This run uses the IHP SG13G2 PDK with a modified .lib file. The gates' delay, capacitance and power values were changed, so the results differ from those of the original IHP SG13G2. The other PDK files (.lef, .gds, wire RC) are unchanged.

--- src/rtl/control_sequencer_if.sv ---
// control_sequencer_if: instruction inputs and datapath control strobes between sequencer and datapath
interface control_sequencer_if;
  logic        Run;
  logic        MemReady;
  logic [31:0] IR;
  logic        PCout;
  logic        ZLOout;
  logic        MDRout;
  logic        MARin;
  logic        Zin;
  logic        PCin;
  logic        MDRin;
  logic        IRin;
  logic        Yin;
  logic        IncrementPC;
  logic        Read;
  logic [4:0]  ALUControl;
  logic [15:0] Rin;
  logic [15:0] Rout;
  logic        Done;
  logic        Fault;
  modport master (
    input  Run, MemReady, IR,
    output PCout, ZLOout, MDRout, MARin, Zin, PCin, MDRin, IRin, Yin, IncrementPC, Read,
    output ALUControl, Rin, Rout, Done, Fault
  );
  modport slave (
    output Run, MemReady, IR,
    input  PCout, ZLOout, MDRout, MARin, Zin, PCin, MDRin, IRin, Yin, IncrementPC, Read,
    input  ALUControl, Rin, Rout, Done, Fault
  );
endinterface

--- src/rtl/control_sequencer.sv ---
// control_sequencer: Moore FSM stepping fetch/decode/execute strobes for a three-register ALU datapath
module control_sequencer (
  input logic Clock,
  input logic Resetn,
  control_sequencer_if.master bus
);
  typedef enum logic [2:0] {IDLE, T0, T1, T2, T3, T4, T5, FAULT} state_t;
  state_t state, state_nxt;
  logic t1_repeat;
  logic [4:0] opcode;
  logic [4:0] alu_code;
  logic legal;
  assign opcode = bus.IR[31:27];
  always_comb begin
    alu_code = opcode == 5'b00011 ? 5'b00011 :
               opcode == 5'b00100 ? 5'b00100 :
               opcode == 5'b00101 ? 5'b01100 :
               opcode == 5'b00110 ? 5'b01011 : 5'b00000;
    legal = alu_code != 5'b00000;
  end
  // t1_repeat marks any T1 cycle after the first, so the PC bumps once per fetch
  always_ff @(posedge Clock or negedge Resetn) begin
    if (!Resetn) begin
      state     <= IDLE;
      t1_repeat <= 1'b0;
    end else begin
      state     <= state_nxt;
      t1_repeat <= state == T1;
    end
  end
  always_comb begin
    state_nxt = state;
    case (state)
      IDLE:    state_nxt = bus.Run ? T0 : IDLE;
      T0:      state_nxt = T1;
      T1:      state_nxt = bus.MemReady ? T2 : T1;
      T2:      state_nxt = T3;
      T3:      state_nxt = legal ? T4 : FAULT;
      T4:      state_nxt = T5;
      T5:      state_nxt = bus.Run ? T0 : IDLE;
      default: state_nxt = FAULT;
    endcase
  end
  always_comb begin
    bus.PCout       = state == T0;
    bus.MARin       = state == T0;
    bus.Zin         = state == T0 || state == T4;
    bus.ZLOout      = state == T1 || state == T5;
    bus.Read        = state == T1;
    bus.MDRin       = state == T1;
    bus.PCin        = state == T1 && !t1_repeat;
    bus.IncrementPC = state == T1 && !t1_repeat;
    bus.MDRout      = state == T2;
    bus.IRin        = state == T2;
    bus.Yin         = state == T3;
    bus.ALUControl  = state == T4 ? alu_code : 5'b00000;
    bus.Rout        = state == T3 ? 16'h1 << bus.IR[22:19] :
                      state == T4 ? 16'h1 << bus.IR[18:15] : 16'h0;
    bus.Rin         = state == T5 ? 16'h1 << bus.IR[26:23] : 16'h0;
    bus.Done        = state == T5;
    bus.Fault       = state == FAULT;
  end
endmodule

--- src/flat_wrapper.sv ---
// flat-port wrapper written by rule: the top's interface ports become plain ports
module control_sequencer_flat 
  (Clock, Resetn, bus_Run, bus_MemReady, bus_IR, bus_PCout, bus_ZLOout, bus_MDRout, bus_MARin, bus_Zin, bus_PCin, bus_MDRin, bus_IRin, bus_Yin, bus_IncrementPC, bus_Read, bus_ALUControl, bus_Rin, bus_Rout, bus_Done, bus_Fault);
  control_sequencer_if bus_i ();
  input logic Clock;
  input logic Resetn;
  input wire logic [$bits(bus_i.Run)-1:0] bus_Run;
  input wire logic [$bits(bus_i.MemReady)-1:0] bus_MemReady;
  input wire logic [$bits(bus_i.IR)-1:0] bus_IR;
  output wire logic [$bits(bus_i.PCout)-1:0] bus_PCout;
  output wire logic [$bits(bus_i.ZLOout)-1:0] bus_ZLOout;
  output wire logic [$bits(bus_i.MDRout)-1:0] bus_MDRout;
  output wire logic [$bits(bus_i.MARin)-1:0] bus_MARin;
  output wire logic [$bits(bus_i.Zin)-1:0] bus_Zin;
  output wire logic [$bits(bus_i.PCin)-1:0] bus_PCin;
  output wire logic [$bits(bus_i.MDRin)-1:0] bus_MDRin;
  output wire logic [$bits(bus_i.IRin)-1:0] bus_IRin;
  output wire logic [$bits(bus_i.Yin)-1:0] bus_Yin;
  output wire logic [$bits(bus_i.IncrementPC)-1:0] bus_IncrementPC;
  output wire logic [$bits(bus_i.Read)-1:0] bus_Read;
  output wire logic [$bits(bus_i.ALUControl)-1:0] bus_ALUControl;
  output wire logic [$bits(bus_i.Rin)-1:0] bus_Rin;
  output wire logic [$bits(bus_i.Rout)-1:0] bus_Rout;
  output wire logic [$bits(bus_i.Done)-1:0] bus_Done;
  output wire logic [$bits(bus_i.Fault)-1:0] bus_Fault;
  assign bus_i.Run = bus_Run;
  assign bus_i.MemReady = bus_MemReady;
  assign bus_i.IR = bus_IR;
  assign bus_PCout = bus_i.PCout;
  assign bus_ZLOout = bus_i.ZLOout;
  assign bus_MDRout = bus_i.MDRout;
  assign bus_MARin = bus_i.MARin;
  assign bus_Zin = bus_i.Zin;
  assign bus_PCin = bus_i.PCin;
  assign bus_MDRin = bus_i.MDRin;
  assign bus_IRin = bus_i.IRin;
  assign bus_Yin = bus_i.Yin;
  assign bus_IncrementPC = bus_i.IncrementPC;
  assign bus_Read = bus_i.Read;
  assign bus_ALUControl = bus_i.ALUControl;
  assign bus_Rin = bus_i.Rin;
  assign bus_Rout = bus_i.Rout;
  assign bus_Done = bus_i.Done;
  assign bus_Fault = bus_i.Fault;
  control_sequencer u_core (.Clock(Clock), .Resetn(Resetn), .bus(bus_i));
endmodule
--- config.mk ---
export PLATFORM = ihp-sg13g2
export DESIGN_NAME = control_sequencer_flat
export DESIGN_NICKNAME = d
export VERILOG_FILES = /design/src/rtl/control_sequencer_if.sv /design/src/rtl/control_sequencer.sv /design/src/flat_wrapper.sv
export SDC_FILE = /design/constraint.sdc
export NUM_CORES = 1
export LEC_CHECK = 0
export BUFFER_PORTS_ARGS = -buffer_cell sg13g2_buf_2
export CAP_MARGIN = 20
export CORE_AREA = 25 25 88 91
export DETAILED_ROUTE_END_ITERATION = 10
export DIE_AREA = 0 0 113 116
export GPL_TIMING_DRIVEN = 0
export LIB_FILES = /design/modified/sg13g2_stdcell_typ_1p20V_25C.lib
export PLACE_DENSITY_LB_ADDON = 0.2
export SKIP_LAST_GASP = 1
export SYNTH_ARGS = -nofsm -noshare
export SYNTH_HDL_FRONTEND = slang
export SYNTH_SLANG_ARGS = --single-unit
--- constraint.sdc ---
create_clock -name Clock -period 1.3 [get_ports Clock]
set_input_delay 0.065 -clock Clock [delete_from_list [all_inputs] [get_ports Clock]]
set_output_delay 0.065 -clock Clock [all_outputs]
set_load 0.1 [all_outputs]
--- ihp-sg13g2_excerpts/config.mk ---
# Excerpt of ihp-sg13g2/config.mk
# A value set with ?= is a default, which the design's own settings replace.
export DONT_USE_CELLS += \
sg13g2_lgcp_1 \
sg13g2_sighold \
sg13g2_slgcp_1 \
sg13g2_dfrbp_2
export IO_PLACER_V ?= Metal2
export IO_PLACER_H ?= Metal3
export MIN_ROUTING_LAYER    ?= Metal2
export MAX_ROUTING_LAYER    ?= Metal5
--- ihp-sg13g2_excerpts/tech.lef ---
# Excerpt of ihp-sg13g2/lef/sg13g2_tech.lef
LAYER Metal1
  TYPE ROUTING ;
  DIRECTION HORIZONTAL ;
  PITCH 0.42 ;
  WIDTH 0.16 ;
END Metal1
LAYER Metal2
  TYPE ROUTING ;
  DIRECTION VERTICAL ;
  PITCH 0.48 ;
  WIDTH 0.20 ;
END Metal2
LAYER Metal3
  TYPE ROUTING ;
  DIRECTION HORIZONTAL ;
  PITCH 0.42 ;
  WIDTH 0.20 ;
END Metal3
LAYER Metal4
  TYPE ROUTING ;
  DIRECTION VERTICAL ;
  PITCH 0.48 ;
  WIDTH 0.20 ;
END Metal4
LAYER Metal5
  TYPE ROUTING ;
  DIRECTION HORIZONTAL ;
  PITCH 0.42 ;
  WIDTH 0.20 ;
END Metal5
# Excerpt of ihp-sg13g2/lef/sg13g2_stdcell.lef
SITE CoreSite
  CLASS CORE ;
  SIZE 0.48 BY 3.78 ;
END CoreSite
--- ihp-sg13g2_excerpts/setRC.tcl ---
# Excerpt of ihp-sg13g2/setRC.tcl
# Resistance in kohm and capacitance in pF, per um of wire. Final timing uses extracted values instead.
set_layer_rc -layer Metal2 -resistance 2.53519E-03 -capacitance 1.69121E-04
set_layer_rc -layer Metal3 -resistance 1.54329E-03 -capacitance 1.82832E-04
set_layer_rc -layer Metal4 -resistance 6.31424E-04 -capacitance 1.66454E-04
set_layer_rc -layer Metal5 -resistance 6.84051E-04 -capacitance 8.57431E-05
set_wire_rc -signal -resistance 2.07259E-03 -capacitance 1.73072E-04
set_wire_rc -clock -resistance 2.48603E-03 -capacitance 1.44812E-04
--- ihp-sg13g2_excerpts/modified/cells.lib ---
/* modified .lib: these are not the original PDK's values */
/* Excerpt of the modified library that the flow read. Cells: for some kinds of gate, the type with
   the most total area after synthesis of run 1. It also covers part of the worst setup path after
   synthesis of run 1. Some of that path's arcs have their delay table, with only the index points
   near the path's slews and loads. Further tables are examples, with their first few index points
   only. Everything else is left out. */
/* /design/modified/sg13g2_stdcell_typ_1p20V_25C.lib (modified) */
library (sg13g2_stdcell_typ_1p20V_25C) {
  delay_model : table_lookup;
  capacitive_load_unit (1,pf);
  leakage_power_unit : "1pW";
  time_unit : "1ns";
  voltage_unit : "1V";
  nom_voltage : 1.2;
  power_lut_template (POWER_7x7ds1) {
    variable_1 : input_transition_time;
    variable_2 : total_output_net_capacitance;
  }
  lu_table_template (TIMING_DELAY_7x7ds1) {
    variable_1 : input_net_transition;
    variable_2 : total_output_net_capacitance;
  }
  power_lut_template (passive_POWER_7x1ds1) {
    variable_1 : input_transition_time;
  }
  cell (sg13g2_a221oi_1) {
    area : 14.5152;
    cell_leakage_power : 108.921;
    pin (Y) {
      direction : "output";
      function : "!((A1*A2)+(B1*B2)+C1)";
      timing () {
        related_pin : "A1";
        timing_sense : negative_unate;
        timing_type : combinational;
        cell_rise (TIMING_DELAY_7x7ds1) {
          index_1 ("0.0186, 0.0966");
          index_2 ("0.001, 0.0234");
          values ( \
            "0.100383, 0.288909", \
            "0.127029, 0.317532" \
          );
        }
      }
    }
    pin (A1) {
      direction : "input";
      capacitance : 0.00308521;
      rise_capacitance : 0.0030589;
      fall_capacitance : 0.00311152;
    }
    pin (A2) {
      direction : "input";
      capacitance : 0.00312257;
      rise_capacitance : 0.00317279;
      fall_capacitance : 0.00307236;
    }
    pin (B1) {
      direction : "input";
      capacitance : 0.00304151;
      rise_capacitance : 0.00303286;
      fall_capacitance : 0.00305016;
    }
    pin (B2) {
      direction : "input";
      capacitance : 0.00314141;
      rise_capacitance : 0.00320866;
      fall_capacitance : 0.00307418;
    }
    pin (C1) {
      direction : "input";
      capacitance : 0.00297014;
      rise_capacitance : 0.0030507;
      fall_capacitance : 0.00288957;
    }
  }
  cell (sg13g2_and3_1) {
    area : 12.7008;
    cell_leakage_power : 137.862;
    pin (X) {
      direction : "output";
      function : "(A*B*C)";
      timing () {
        related_pin : "A";
        timing_sense : positive_unate;
        timing_type : combinational;
        cell_rise (TIMING_DELAY_7x7ds1) {
          index_1 ("0.0186, 0.0966");
          index_2 ("0.001, 0.0234");
          values ( \
            "0.0575363, 0.105925", \
            "0.077888, 0.126604" \
          );
        }
      }
    }
    pin (A) {
      direction : "input";
      capacitance : 0.00185108;
      rise_capacitance : 0.00184588;
      fall_capacitance : 0.00185627;
    }
    pin (B) {
      direction : "input";
      capacitance : 0.00183552;
      rise_capacitance : 0.00186627;
      fall_capacitance : 0.00180477;
    }
    pin (C) {
      direction : "input";
      capacitance : 0.00184141;
      rise_capacitance : 0.00188093;
      fall_capacitance : 0.0018019;
    }
  }
  cell (sg13g2_buf_1) {
    area : 7.2576;
    pin (X) {
      direction : "output";
      function : "A";
      timing () {
        related_pin : "A";
        timing_sense : positive_unate;
        timing_type : combinational;
        cell_rise (TIMING_DELAY_7x7ds1) {
          index_1 ("0.6408, 1.263");
          index_2 ("0.0648, 0.108");
          values ( \
            "0.360001, 0.478391", \
            "0.42486, 0.543411" \
          );
        }
      }
    }
    pin (A) {
      direction : "input";
      capacitance : 0.00226339;
      rise_capacitance : 0.00229273;
      fall_capacitance : 0.00223405;
    }
  }
  cell (sg13g2_buf_8) {
    area : 23.5872;
    cell_leakage_power : 477.956;
    pin (X) {
      direction : "output";
      function : "A";
    }
    pin (A) {
      direction : "input";
      capacitance : 0.00856578;
      rise_capacitance : 0.00870885;
      fall_capacitance : 0.00842272;
    }
  }
  cell (sg13g2_dfrbpq_1) {
    area : 48.9888;
    cell_leakage_power : 357.361;
    pin (Q) {
      direction : "output";
      function : "IQ";
      timing () {
        related_pin : "CLK";
        timing_sense : non_unate;
        timing_type : rising_edge;
        cell_rise (TIMING_DELAY_7x7ds1) {
          index_1 ("0.0186, 0.0966");
          index_2 ("0.001, 0.0234, 0.039");
          values ( \
            "0.0953503, 0.135149, 0.161572", \
            "0.118269, 0.158418, 0.184912" \
          );
        }
      }
    }
    pin (CLK) {
      direction : "input";
      capacitance : 0.00235423;
      rise_capacitance : 0.00252395;
      fall_capacitance : 0.00215622;
      internal_power () {
        rise_power (passive_POWER_7x1ds1) {
          index_1 ("0.0186, 0.0966");
          values ( \
            "0.00938978, 0.00906142" \
          );
        }
      }
    }
    pin (D) {
      direction : "input";
      capacitance : 0.00120668;
      rise_capacitance : 0.0011981;
      fall_capacitance : 0.00121526;
    }
    pin (RESET_B) {
      direction : "input";
      capacitance : 0.00432366;
      rise_capacitance : 0.0043321;
      fall_capacitance : 0.00431662;
    }
    ff (IQ,IQN) {
      clear : "RESET_B'";
      clocked_on : "CLK";
      next_state : "D";
    }
  }
  cell (sg13g2_inv_1) {
    area : 5.4432;
    cell_leakage_power : 56.0728;
    pin (Y) {
      direction : "output";
      function : "!(A)";
      timing () {
        related_pin : "A";
        timing_sense : negative_unate;
        timing_type : combinational;
        cell_rise (TIMING_DELAY_7x7ds1) {
          index_1 ("0.0186, 0.0966, 0.174");
          index_2 ("0.001, 0.0234");
          values ( \
            "0.0197421, 0.081501", \
            "0.0382401, 0.122284", \
            "0.0474809, 0.154589" \
          );
        }
      }
    }
    pin (A) {
      direction : "input";
      capacitance : 0.00240866;
      rise_capacitance : 0.00245213;
      fall_capacitance : 0.0023652;
    }
  }
  cell (sg13g2_nand2_1) {
    area : 7.2576;
    cell_leakage_power : 58.4968;
    pin (Y) {
      direction : "output";
      function : "!(A*B)";
      timing () {
        related_pin : "A";
        timing_sense : negative_unate;
        timing_type : combinational;
        cell_rise (TIMING_DELAY_7x7ds1) {
          index_1 ("0.0186, 0.0966");
          index_2 ("0.001, 0.0234, 0.039");
          values ( \
            "0.0172657, 0.0660138, 0.098873", \
            "0.0332163, 0.0984299, 0.132461" \
          );
        }
      }
    }
    pin (A) {
      direction : "input";
      capacitance : 0.00239532;
      rise_capacitance : 0.00242994;
      fall_capacitance : 0.0023607;
    }
    pin (B) {
      direction : "input";
      capacitance : 0.00247184;
      rise_capacitance : 0.0025697;
      fall_capacitance : 0.00237397;
    }
  }
  cell (sg13g2_nor2_1) {
    area : 7.2576;
    cell_leakage_power : 48.9249;
    pin (Y) {
      direction : "output";
      function : "!(A+B)";
      internal_power () {
        related_pin : "B";
        rise_power (POWER_7x7ds1) {
          index_1 ("0.0186, 0.0966, 0.174");
          index_2 ("0.001, 0.0234");
          values ( \
            "0.00261938, 0.0031093", \
            "0.00252156, 0.00281228", \
            "0.00270225, 0.00278635" \
          );
        }
      }
    }
    pin (A) {
      direction : "input";
      capacitance : 0.00258458;
      rise_capacitance : 0.00256035;
      fall_capacitance : 0.0026088;
    }
    pin (B) {
      direction : "input";
      capacitance : 0.0024812;
      rise_capacitance : 0.00254385;
      fall_capacitance : 0.00241854;
    }
  }
  cell (sg13g2_nor2b_1) {
    area : 9.072;
    pin (Y) {
      direction : "output";
      function : "!(A+!B_N)";
      timing () {
        related_pin : "B_N";
        timing_sense : positive_unate;
        timing_type : combinational;
        cell_rise (TIMING_DELAY_7x7ds1) {
          index_1 ("0.0186, 0.0966, 0.174, 0.3294, 0.6408, 1.263, 2.5074");
          index_2 ("0.0648, 0.108, 0.18");
          values ( \
            "0.432535, 0.676136, 1.08131", \
            "0.466063, 0.709637, 1.1157", \
            "0.487442, 0.73117, 1.13668", \
            "0.518517, 0.762034, 1.16782", \
            "0.562615, 0.806329, 1.2122", \
            "0.625287, 0.869579, 1.27488", \
            "0.713797, 0.957614, 1.36334" \
          );
        }
      }
    }
    pin (A) {
      direction : "input";
      capacitance : 0.00248496;
      rise_capacitance : 0.00254777;
      fall_capacitance : 0.00242214;
    }
    pin (B_N) {
      direction : "input";
      capacitance : 0.00192604;
      rise_capacitance : 0.00195171;
      fall_capacitance : 0.00190038;
    }
  }
  cell (sg13g2_o21ai_1) {
    area : 9.072;
    cell_leakage_power : 120.308;
    pin (Y) {
      direction : "output";
      function : "!((A1+A2)*B1)";
      timing () {
        related_pin : "A1";
        timing_sense : negative_unate;
        timing_type : combinational;
        cell_rise (TIMING_DELAY_7x7ds1) {
          index_1 ("0.0186, 0.0966, 0.174");
          index_2 ("0.001, 0.0234");
          values ( \
            "0.0414417, 0.138649", \
            "0.0591159, 0.15874", \
            "0.0706081, 0.175934" \
          );
        }
      }
      internal_power () {
        related_pin : "B1";
        rise_power (POWER_7x7ds1) {
          index_1 ("0.0186, 0.0966, 0.174");
          index_2 ("0.001, 0.0234");
          values ( \
            "0.00146722, 0.00191215", \
            "0.00133435, 0.00170767", \
            "0.00146281, 0.00158234" \
          );
        }
      }
    }
    pin (A1) {
      direction : "input";
      capacitance : 0.00357384;
      rise_capacitance : 0.00367203;
      fall_capacitance : 0.00347566;
    }
    pin (A2) {
      direction : "input";
      capacitance : 0.00354104;
      rise_capacitance : 0.00373919;
      fall_capacitance : 0.00334288;
    }
    pin (B1) {
      direction : "input";
      capacitance : 0.00340221;
      rise_capacitance : 0.0034976;
      fall_capacitance : 0.00330682;
    }
  }
  cell (sg13g2_or2_1) {
    area : 9.072;
    cell_leakage_power : 87.3202;
    pin (X) {
      direction : "output";
      function : "(A+B)";
      timing () {
        related_pin : "A";
        timing_sense : positive_unate;
        timing_type : combinational;
        cell_rise (TIMING_DELAY_7x7ds1) {
          index_1 ("0.0186, 0.0966, 0.174");
          index_2 ("0.001, 0.0234");
          values ( \
            "0.0569304, 0.123564", \
            "0.0944657, 0.161628", \
            "0.118672, 0.186713" \
          );
        }
      }
    }
    pin (A) {
      direction : "input";
      capacitance : 0.00209844;
      rise_capacitance : 0.00209041;
      fall_capacitance : 0.00210646;
    }
    pin (B) {
      direction : "input";
      capacitance : 0.00195255;
      rise_capacitance : 0.00199662;
      fall_capacitance : 0.00190848;
    }
  }
  cell (sg13g2_tielo) {
    area : 7.2576;
    cell_leakage_power : 44.543;
    pin (L_LO) {
      direction : "output";
      function : "0";
    }
  }
  cell (sg13g2_xor2_1) {
    area : 14.5152;
    cell_leakage_power : 86.864;
    pin (X) {
      direction : "output";
      function : "(A^B)";
      timing () {
        related_pin : "A";
        timing_sense : non_unate;
        timing_type : combinational;
        cell_rise (TIMING_DELAY_7x7ds1) {
          index_1 ("0.0186, 0.0966, 0.174");
          index_2 ("0.001, 0.0234");
          values ( \
            "0.0405211, 0.13156", \
            "0.0602643, 0.154399", \
            "0.0723465, 0.173625" \
          );
        }
      }
    }
    pin (A) {
      direction : "input";
      capacitance : 0.00603253;
      rise_capacitance : 0.00610433;
      fall_capacitance : 0.00596072;
    }
    pin (B) {
      direction : "input";
      capacitance : 0.00539239;
      rise_capacitance : 0.00547761;
      fall_capacitance : 0.00530717;
    }
  }
}
The following results are with the modified .lib, not the original.
### Cells and area after synthesis of run 1, for the excerpt's cell types

Instances and area
* dfrbpq_1: count 4, total area 196.0 µm²
* o21ai_1: count 18, total area 163.3 µm²
* nor2_1: count 18, total area 130.6 µm²
* nand2_1: count 13, total area 94.3 µm²
* buf_8: count 3, total area 70.8 µm²
* nor2b_1: count 6, total area 54.4 µm²
* buf_1: count 6, total area 43.5 µm²
* xor2_1: count 2, total area 29.0 µm²
* inv_1: count 5, total area 27.2 µm²
* and3_1: count 2, total area 25.4 µm²
* or2_1: count 2, total area 18.1 µm²
* a221oi_1: count 1, total area 14.5 µm²
* tielo: count 1, total area 7.3 µm²
* types not in the excerpt (13): count 43, total area 502.6 µm²
* all cells: count 124, total area 1377.1 µm²

### Slew, load and delay along the worst setup path after synthesis of run 1

No wires, ideal clock.

* path type: reg2out
* clock arrival at the launching flip-flop: 0.0000 ns

Arcs
* dfrbpq_1: timing arc CLK -> Q, transitions rise -> rise, input transition 0.0000 ns, fanout 2, output load 0.0107 pF, arc delay 0.1070 ns
* nor2b_1: timing arc B_N -> Y, transitions rise -> rise, input transition 0.0331 ns, fanout 2, output load 0.1020 pF, arc delay 0.6482 ns
* nor2b_1: timing arc B_N -> Y, transitions rise -> rise, input transition 0.8221 ns, fanout 5, output load 0.1080 pF, arc delay 0.8248 ns
* nor2b_1: timing arc B_N -> Y, transitions rise -> rise, input transition 0.8701 ns, fanout 2, output load 0.1023 pF, arc delay 0.7974 ns
* buf_1: timing arc A -> X, transitions rise -> rise, input transition 0.8252 ns, fanout 1, output load 0.1000 pF, arc delay 0.4757 ns

* data arrival time: 2.8532 ns
* data required time: 1.2350 ns
* setup slack: -1.6182 ns

The following results are with the modified .lib, not the original.
==> results of run 1 <==
logic make-up after synthesis:
kind of cell,share of synthesized area [%]
DFF,14.2
buffers and inverters,10.3
xor gates and xnor gates,3.16
and+or+nand+nor,58.9
AOI/OAI and AO/OA,12.9
other,0.527
worst register-to-register path, stage by stage, from the launching register on:
cell and delay [ns]:
dfrbpq_1 0.13, buf_8 0.08, buf_1 0.15, nor2b_2 0.08, nor3_1 0.12, o21ai_1 0.04
synth_stat cells (4+ instances only):
master and number:
nor2_1 18, o21ai_1 18, nand2_1 13, nand2b_1 8, buf_1 6, nor2b_1 6
inv_1 5, nand3_1 5, nor3_1 5, nor3_2 5, dfrbpq_1 4
final timing paths:
| check | slack [ns] | endpoint | depth (start not counted) | startpoint |
|---|---|---|---|---|
| worst max-delay path | 0.11 | bus_Rout[15] | 8 | u_core.state[2]$_DFF_PN0_ |
| worst min-delay path | 0.08 | u_core.state[0]$_DFF_PN0_ | 1 | Resetn |
| worst max register to register | 0.63 | u_core.state[1]$_DFF_PN0_ | 5 | u_core.state[2]$_DFF_PN0_ |
| worst min register to register | 0.25 | u_core.state[0]$_DFF_PN0_ | 2 | u_core.state[2]$_DFF_PN0_ |
| max in group asynchronous | 1.21 | u_core.t1_repeat$_DFF_PN0_ | 1 | Resetn |
| min in group Clock | 0.11 | u_core.state[0]$_DFF_PN0_ | 3 | bus_Run |
layout make-up:
type                       instances  share of cell area (%)
timing repair buffer              73                    30.8
clock buffer                       3                    1.27
sequential                         4                    9.12
multi-input combinational        105                    51.1
buffer                             9                    6.08
tie                                1                   0.338
inverter                           5                    1.27
sequential cells by signal, summed over array words and instances (netlist names):
| name | count |
|---|---|
| u_core.t1_repeat | 1 |
| u_core.state | 3 |
power by group through the flow:
stage / registers [uW] / clock network [uW] / logic [uW]
2_1_floorplan: 246 / 0 / 1150
3_3_place_gp: 251 / 0 / 1390
3_5_place_dp: 253 / 0 / 1420
4_1_cts: 251 / 73.8 / 1430
5_1_grt: 256 / 81.6 / 1500
6_report: 250 / 72.6 / 1420
through the flow:
step	cells	total power, uW	util [%]
finish	200	1740	53.6
global route	200	1840	53.6
CTS	199	1750	53.2
detailed placement	196	1680	52.5
global placement	193	1650	52.0
floorplan	124	1400	-
cell usage in the layout (no fill, tap or decap), drive strengths merged:
cell type	count
nor3	10
tielo	1
and2	1
and3	2
or2	2
o21ai	18
dfrbpq	4
xor2	2
nor2b	6
nand3	5
nor4	3
nor2	21
xnor2	1
nand3b	3
nand4	3
inv	5
nand2	16
a221oi	1
nand2b	11
buf	85
metal layers:
metal	GRT usage, %	part of all wire, %	vias up	wire length (um)
Metal5	0	0	-	0
Metal4	0	1.9	0	97
Metal3	8.79	50	30	2480
Metal2	11.8	49	463	2420
Metal1	-	-	569	-
==> flow_summary.toml, run 1 <==
[run_status]
outcome = "finished clean"

[cells_and_area]
seqCellArea_um2 = 196
nets = 238
multiInputGateArea_mm2 = 0.00110
nFillCells = 262
design_area_mm2 = 0.00215
drive_gt1_share_pct = 54.5
area_delta_synth_final_pct = 56.0
diodes = 0

[floorplan]
initial_utilization_pct = 34.3
dieArea_mm2 = 0.0131
pin_count = 86
dieHeight_um = 116
coreArea_mm2 = 0.00401
die_w_um = 113
rows = 17
n_tap_cell = 0

[placed_design]
placedInstanceArea_mm2 = 0.00211
hpwl_um = 4470
io_buffers = 69
routabilityCongestion = 0.589
dp_slack_ns = 0.218

[pwr]
max-vdd-ir-drop_mv = 16.0
switching_share_pct = 61.5
seq_power_share_pct = 14.3
p_leak_uw = 0.0966
power.switching_uw = 1070
internal-power_uw = 672
p_comb_share_pct = 81.5
p_clk_share_pct = 4.2
p_per_area_mw_per_mm2 = 812

[yosys]
yosysTopAreaCell = "dfrbpq_1"
yosysWarnings = 1
synth_top_area_share_pct = 14.2
netlist_area_mm2 = 0.00138
yosys_register_bits = 4
synthCells = 124
yosysSeqAreaShare_pct = 14.2
synthTopCellsByArea = "dfrbpq_1 (14%), o21ai_1 (12%), nor2_1 (9.5%), nand2_1 (6.9%), nor3_2 (5.9%)"
yosysUniqueCellTypes = 26
syn-num-nets = 160
avgSynthCellArea_um2 = 11.1
synth-main-ff-cell = "dfrbpq_1"

[routing]
drc_errors = 0
drtIter0Drc = 38
first_pass_iters = 4
drt-vias-per-instance = 5.31
ant_nets = 0
vias = 1062
totalWireLength_um = 5000
avgRoutedWirePerCell_um = 25.0

[global_route]
antenna_found_initial = 0
grt_start_max_net_pins = 9
grt_usage_pct = 5.09
grt_pass1_wl_um = 7350
grt_pass1_vias = 1082
overflow = 0

[timing]
slew_viol_final = 0
drv_fanout = 0
hold_viol = 0
worst_slew_pin_slew_ns = 0.226
period_minus_slack_ns = 1.19
slew-limit-headroom_pct = 91.0
finalSetupViolCount = 0
layout_setup_ws_ns = 0.107
hold_slack_ns = 0.0780
worst_clock_skew_ns = 0.00238
fin_crit_sh_pct = 91.8
tns_ns = 0
fmax_ghz = 0.838

[min_path]
hold_path_class = "in2async"

[clock_network]
cts_setup_buffers = 0
cts_resized = 0
clk_pin_slew_ns = 0.03
htree_levels = 1
clock_sink_count = 4
cts_max_path_buffers = 2
insertion_delay_ns = 0.13
cts_made_buffers = 3
cts_tree = "built"
cts-root-buf = "buf_2"
cts_hold_buf = 0

[setup_path]
crit_required_ns = 1.24
crit_type = "reg2out"
max_stage_delay_ns = 0.23
slowest_stage = "buf_2"
worstPathMaxFanout = 8
startpoint_type = "register"
cp_top_family = "buffers and inverters"
critPathArrivalTime_ns = 1.13
crit_buf_inv = 4
worstPathCellList = "buf_8 -> buf_1 -> nand3b_1 -> buf_4 -> nor2_2 -> nand2_2 -> o21ai_1 -> buf_2"
worst_setup_path_end_kind = "output port"

[flow_run]
cap_violations = 0
Power figures use the tool's default switching activity.
==> run 2: changes to the inputs <==
- ABC_AREA: default -> 1
The following results are with the modified .lib, not the original.
==> flow_summary.toml, run 2 <==
[clock_network]
cts_setup_buffers = 0
cts-root-buf = "buf_2"
htree_levels = 1
cts_resized = 0
cts_made_buffers = 3
clk_pin_slew_ns = 0.02
cts_max_path_buffers = 2
insertion_delay_ns = 0.13
cts_tree = "built"
clock_sink_count = 4
cts_hold_buf = 0

[routing]
vias = 1118
drtIter0Drc = 77
wirelength_metal2_um = 3000
ant_nets = 0
drt-vias-per-instance = 5.18
avgRoutedWirePerCell_um = 22.9
drc_errors = 0
first_pass_iters = 4
dr_wl_metal3_um = 1900
wl_metal4_um = 50
totalWireLength_um = 4940

[min_path]
holdPathEnd = "u_core.state[0]$_DFF_PN0_"
min_path_cells = 3
hold_path_class = "in2reg"
min_from = "bus_MemReady"

[setup_path]
startpoint_type = "register"
crit_buf_inv = 2
r2r_slack_ns = 0.72
crit_type = "reg2out"
critPathArrivalTime_ns = 0.91
r2r_cells = 5
max_stage_delay_ns = 0.22
worstPathMaxFanout = 8
r2r_end = "u_core.state[0]$_DFF_PN0_"
r2r_start = "u_core.state[2]$_DFF_PN0_"
worstPathCellList = "nand3_1 -> buf_4 -> nor2_2 -> nand2_1 -> o21ai_1 -> buf_2"
crit_required_ns = 1.24
cp_top_family = "buffers and inverters"
worst_setup_path_end_kind = "output port"
slowest_stage = "buf_2"

[yosys]
synth-main-ff-cell = "dfrbpq_1"
netlist_area_mm2 = 0.00135
yosysMostFrequentCell = "nand2_1"
synth_top_area_share_pct = 14.5
avgSynthCellArea_um2 = 9.40
synth_common_cells = "nand2_1 (27), nor2_1 (22), nand3_1 (21)"
yosysUniqueCellTypes = 19
synthTopCellsByArea = "dfrbpq_1 (14%), nand2_1 (14%), nand3_1 (14%), o21ai_1 (13%), nor2_1 (12%)"
yosysWarnings = 1
syn-num-nets = 180
yosysSeqAreaShare_pct = 14.5
yosys_register_bits = 4
yosysTopAreaCell = "dfrbpq_1"
synthCells = 144

[timing]
finalSetupViolCount = 0
period_minus_slack_ns = 0.974
worst_clock_skew_ns = 0.00394
worst_slew_pin_slew_ns = 0.223
hold_slack_ns = 0.0676
fin_crit_sh_pct = 74.9
rsz0062_at_grt = "false"
fmax_ghz = 1.03
slew_viol_final = 0
hold_viol = 0
drv_fanout = 0
slew-limit-headroom_pct = 91.1

[pwr]
max-vdd-ir-drop_mv = 3.88
p_clk_share_pct = 4.6
switching_share_pct = 67.2
power.total_uw = 1560
p_leak_uw = 0.100
p_comb_share_pct = 78.3
p_per_area_mw_per_mm2 = 770
seq_power_share_pct = 17.2
internal-power_uw = 511
power.switching_uw = 1050

[cells_and_area]
fin_cells = 216
final_cell_mix = "buf_2 (72), nand2_1 (27), nand3_1 (21)"
area_delta_synth_final_pct = 49.3
top_regs = "u_core.state x3, u_core.t1_repeat x1"
largest_reg_flops = 3
nets = 254
drive_gt1_share_pct = 41.2
final_common_cell = "buf_2"
diodes = 0
top_register = "u_core.state"

[global_route]
overflow = 0
grt_pass1_vias = 1060
antenna_found_initial = 0
grt_usage_pct = 5.03
grt_start_max_net_pins = 9
grt_pass1_wl_um = 7390

[floorplan]
rows = 17
die_w_um = 113
dieHeight_um = 116
n_tap_cell = 0
coreArea_mm2 = 0.00401
dieArea_mm2 = 0.0131
pin_count = 86
initial_utilization_pct = 33.8

[placed_design]
io_buffers = 69
routabilityCongestion = 0.545
dpl.cell_count = 213
hpwl_um = 4470

[flow_run]
cap_violations = 0

[run_status]
outcome = "finished clean"
-- run 2: cell count changes after synthesis, sizes merged, moves of 3 or more --
cell	previous run	this run
inv	5	20
nor2	21	26
nor4	3	0
nor2b	6	1
nand4	3	0
nand2b	11	2
nand2	16	30
nand3	5	21
-- run 2: final cells by class --
type                    count  area (um2)
inverters                  20         123
fillers                   275        1990
multi-input cells         111         969
flip-flops and latches      4         196
plain buffers               8        72.6
tie cells                   1        7.26
clock buffers               3        27.2
repair buffers             69         626
-- run 2: metrics by stage --
| stage | util [%] | worst slack, ns | setup TNS (ns) | area [um2] |
|---|---|---|---|---|
| finish | 50.4 | 0.326 | 0 | 2020 |
| floorplan | - | -0.252 | -4.17 | 1370 |
| detailed placement | 49.7 | 0.456 | 0 | 1990 |
| global placement | 49.7 | 0.476 | 0 | 1990 |
| CTS | 50.4 | 0.323 | 0 | 2020 |
| global route | 50.4 | 0.230 | 0 | 2020 |
-- run 2: worst max path at each step --
| stage | from | to | depth (start not counted) |
|---|---|---|---|
| after global routing | u_core.state[0]$_DFF_PN0_ | bus_Rout[15] | 6 |
| after CTS | u_core.state[0]$_DFF_PN0_ | bus_Rout[11] | 6 |
| final | u_core.state[0]$_DFF_PN0_ | bus_Rout[1] | 6 |
| after detailed placement | u_core.state[0]$_DFF_PN0_ | bus_Rout[11] | 6 |
| after floorplan | u_core.state[1]$_DFF_PN0_ | bus_Rin[0] | 6 |
| after global placement | u_core.state[0]$_DFF_PN0_ | bus_Rout[3] | 6 |
-- run 2: logic make-up after synthesis --
kind of cell / Yosys count / share of synthesized area (%)
AO/OA/AOI/OAI: 19 / 12.7
XOR/XNOR: 1 / 1.07
buffers and inverters: 28 / 14.5
flip-flops: 4 / 14.5
other: 1 / 0.536
AND/OR/NAND/NOR: 91 / 56.7
-- run 2: worst min-delay path, stage by stage --
cell     delay, ns
buf_2         0.05
nand2_1       0.02
nand2_1       0.03
-- run 2: power by group through the flow --
stage	combinational [uW]	sequential, uW	clock [uW]
floorplan	986	258	0
CTS	1230	267	71.1
global route	1290	276	79.3
detailed placement	1230	269	0
finish	1220	267	71.1
global placement	1220	267	0
-- run 2: routing by layer --
layer	vias to the layer above	global-route usage [%]	share of wire, %
Metal5	-	0	0
Metal4	0	0	1.0
Metal3	19	6.89	38
Metal2	498	13.9	61
Metal1	601	-	-
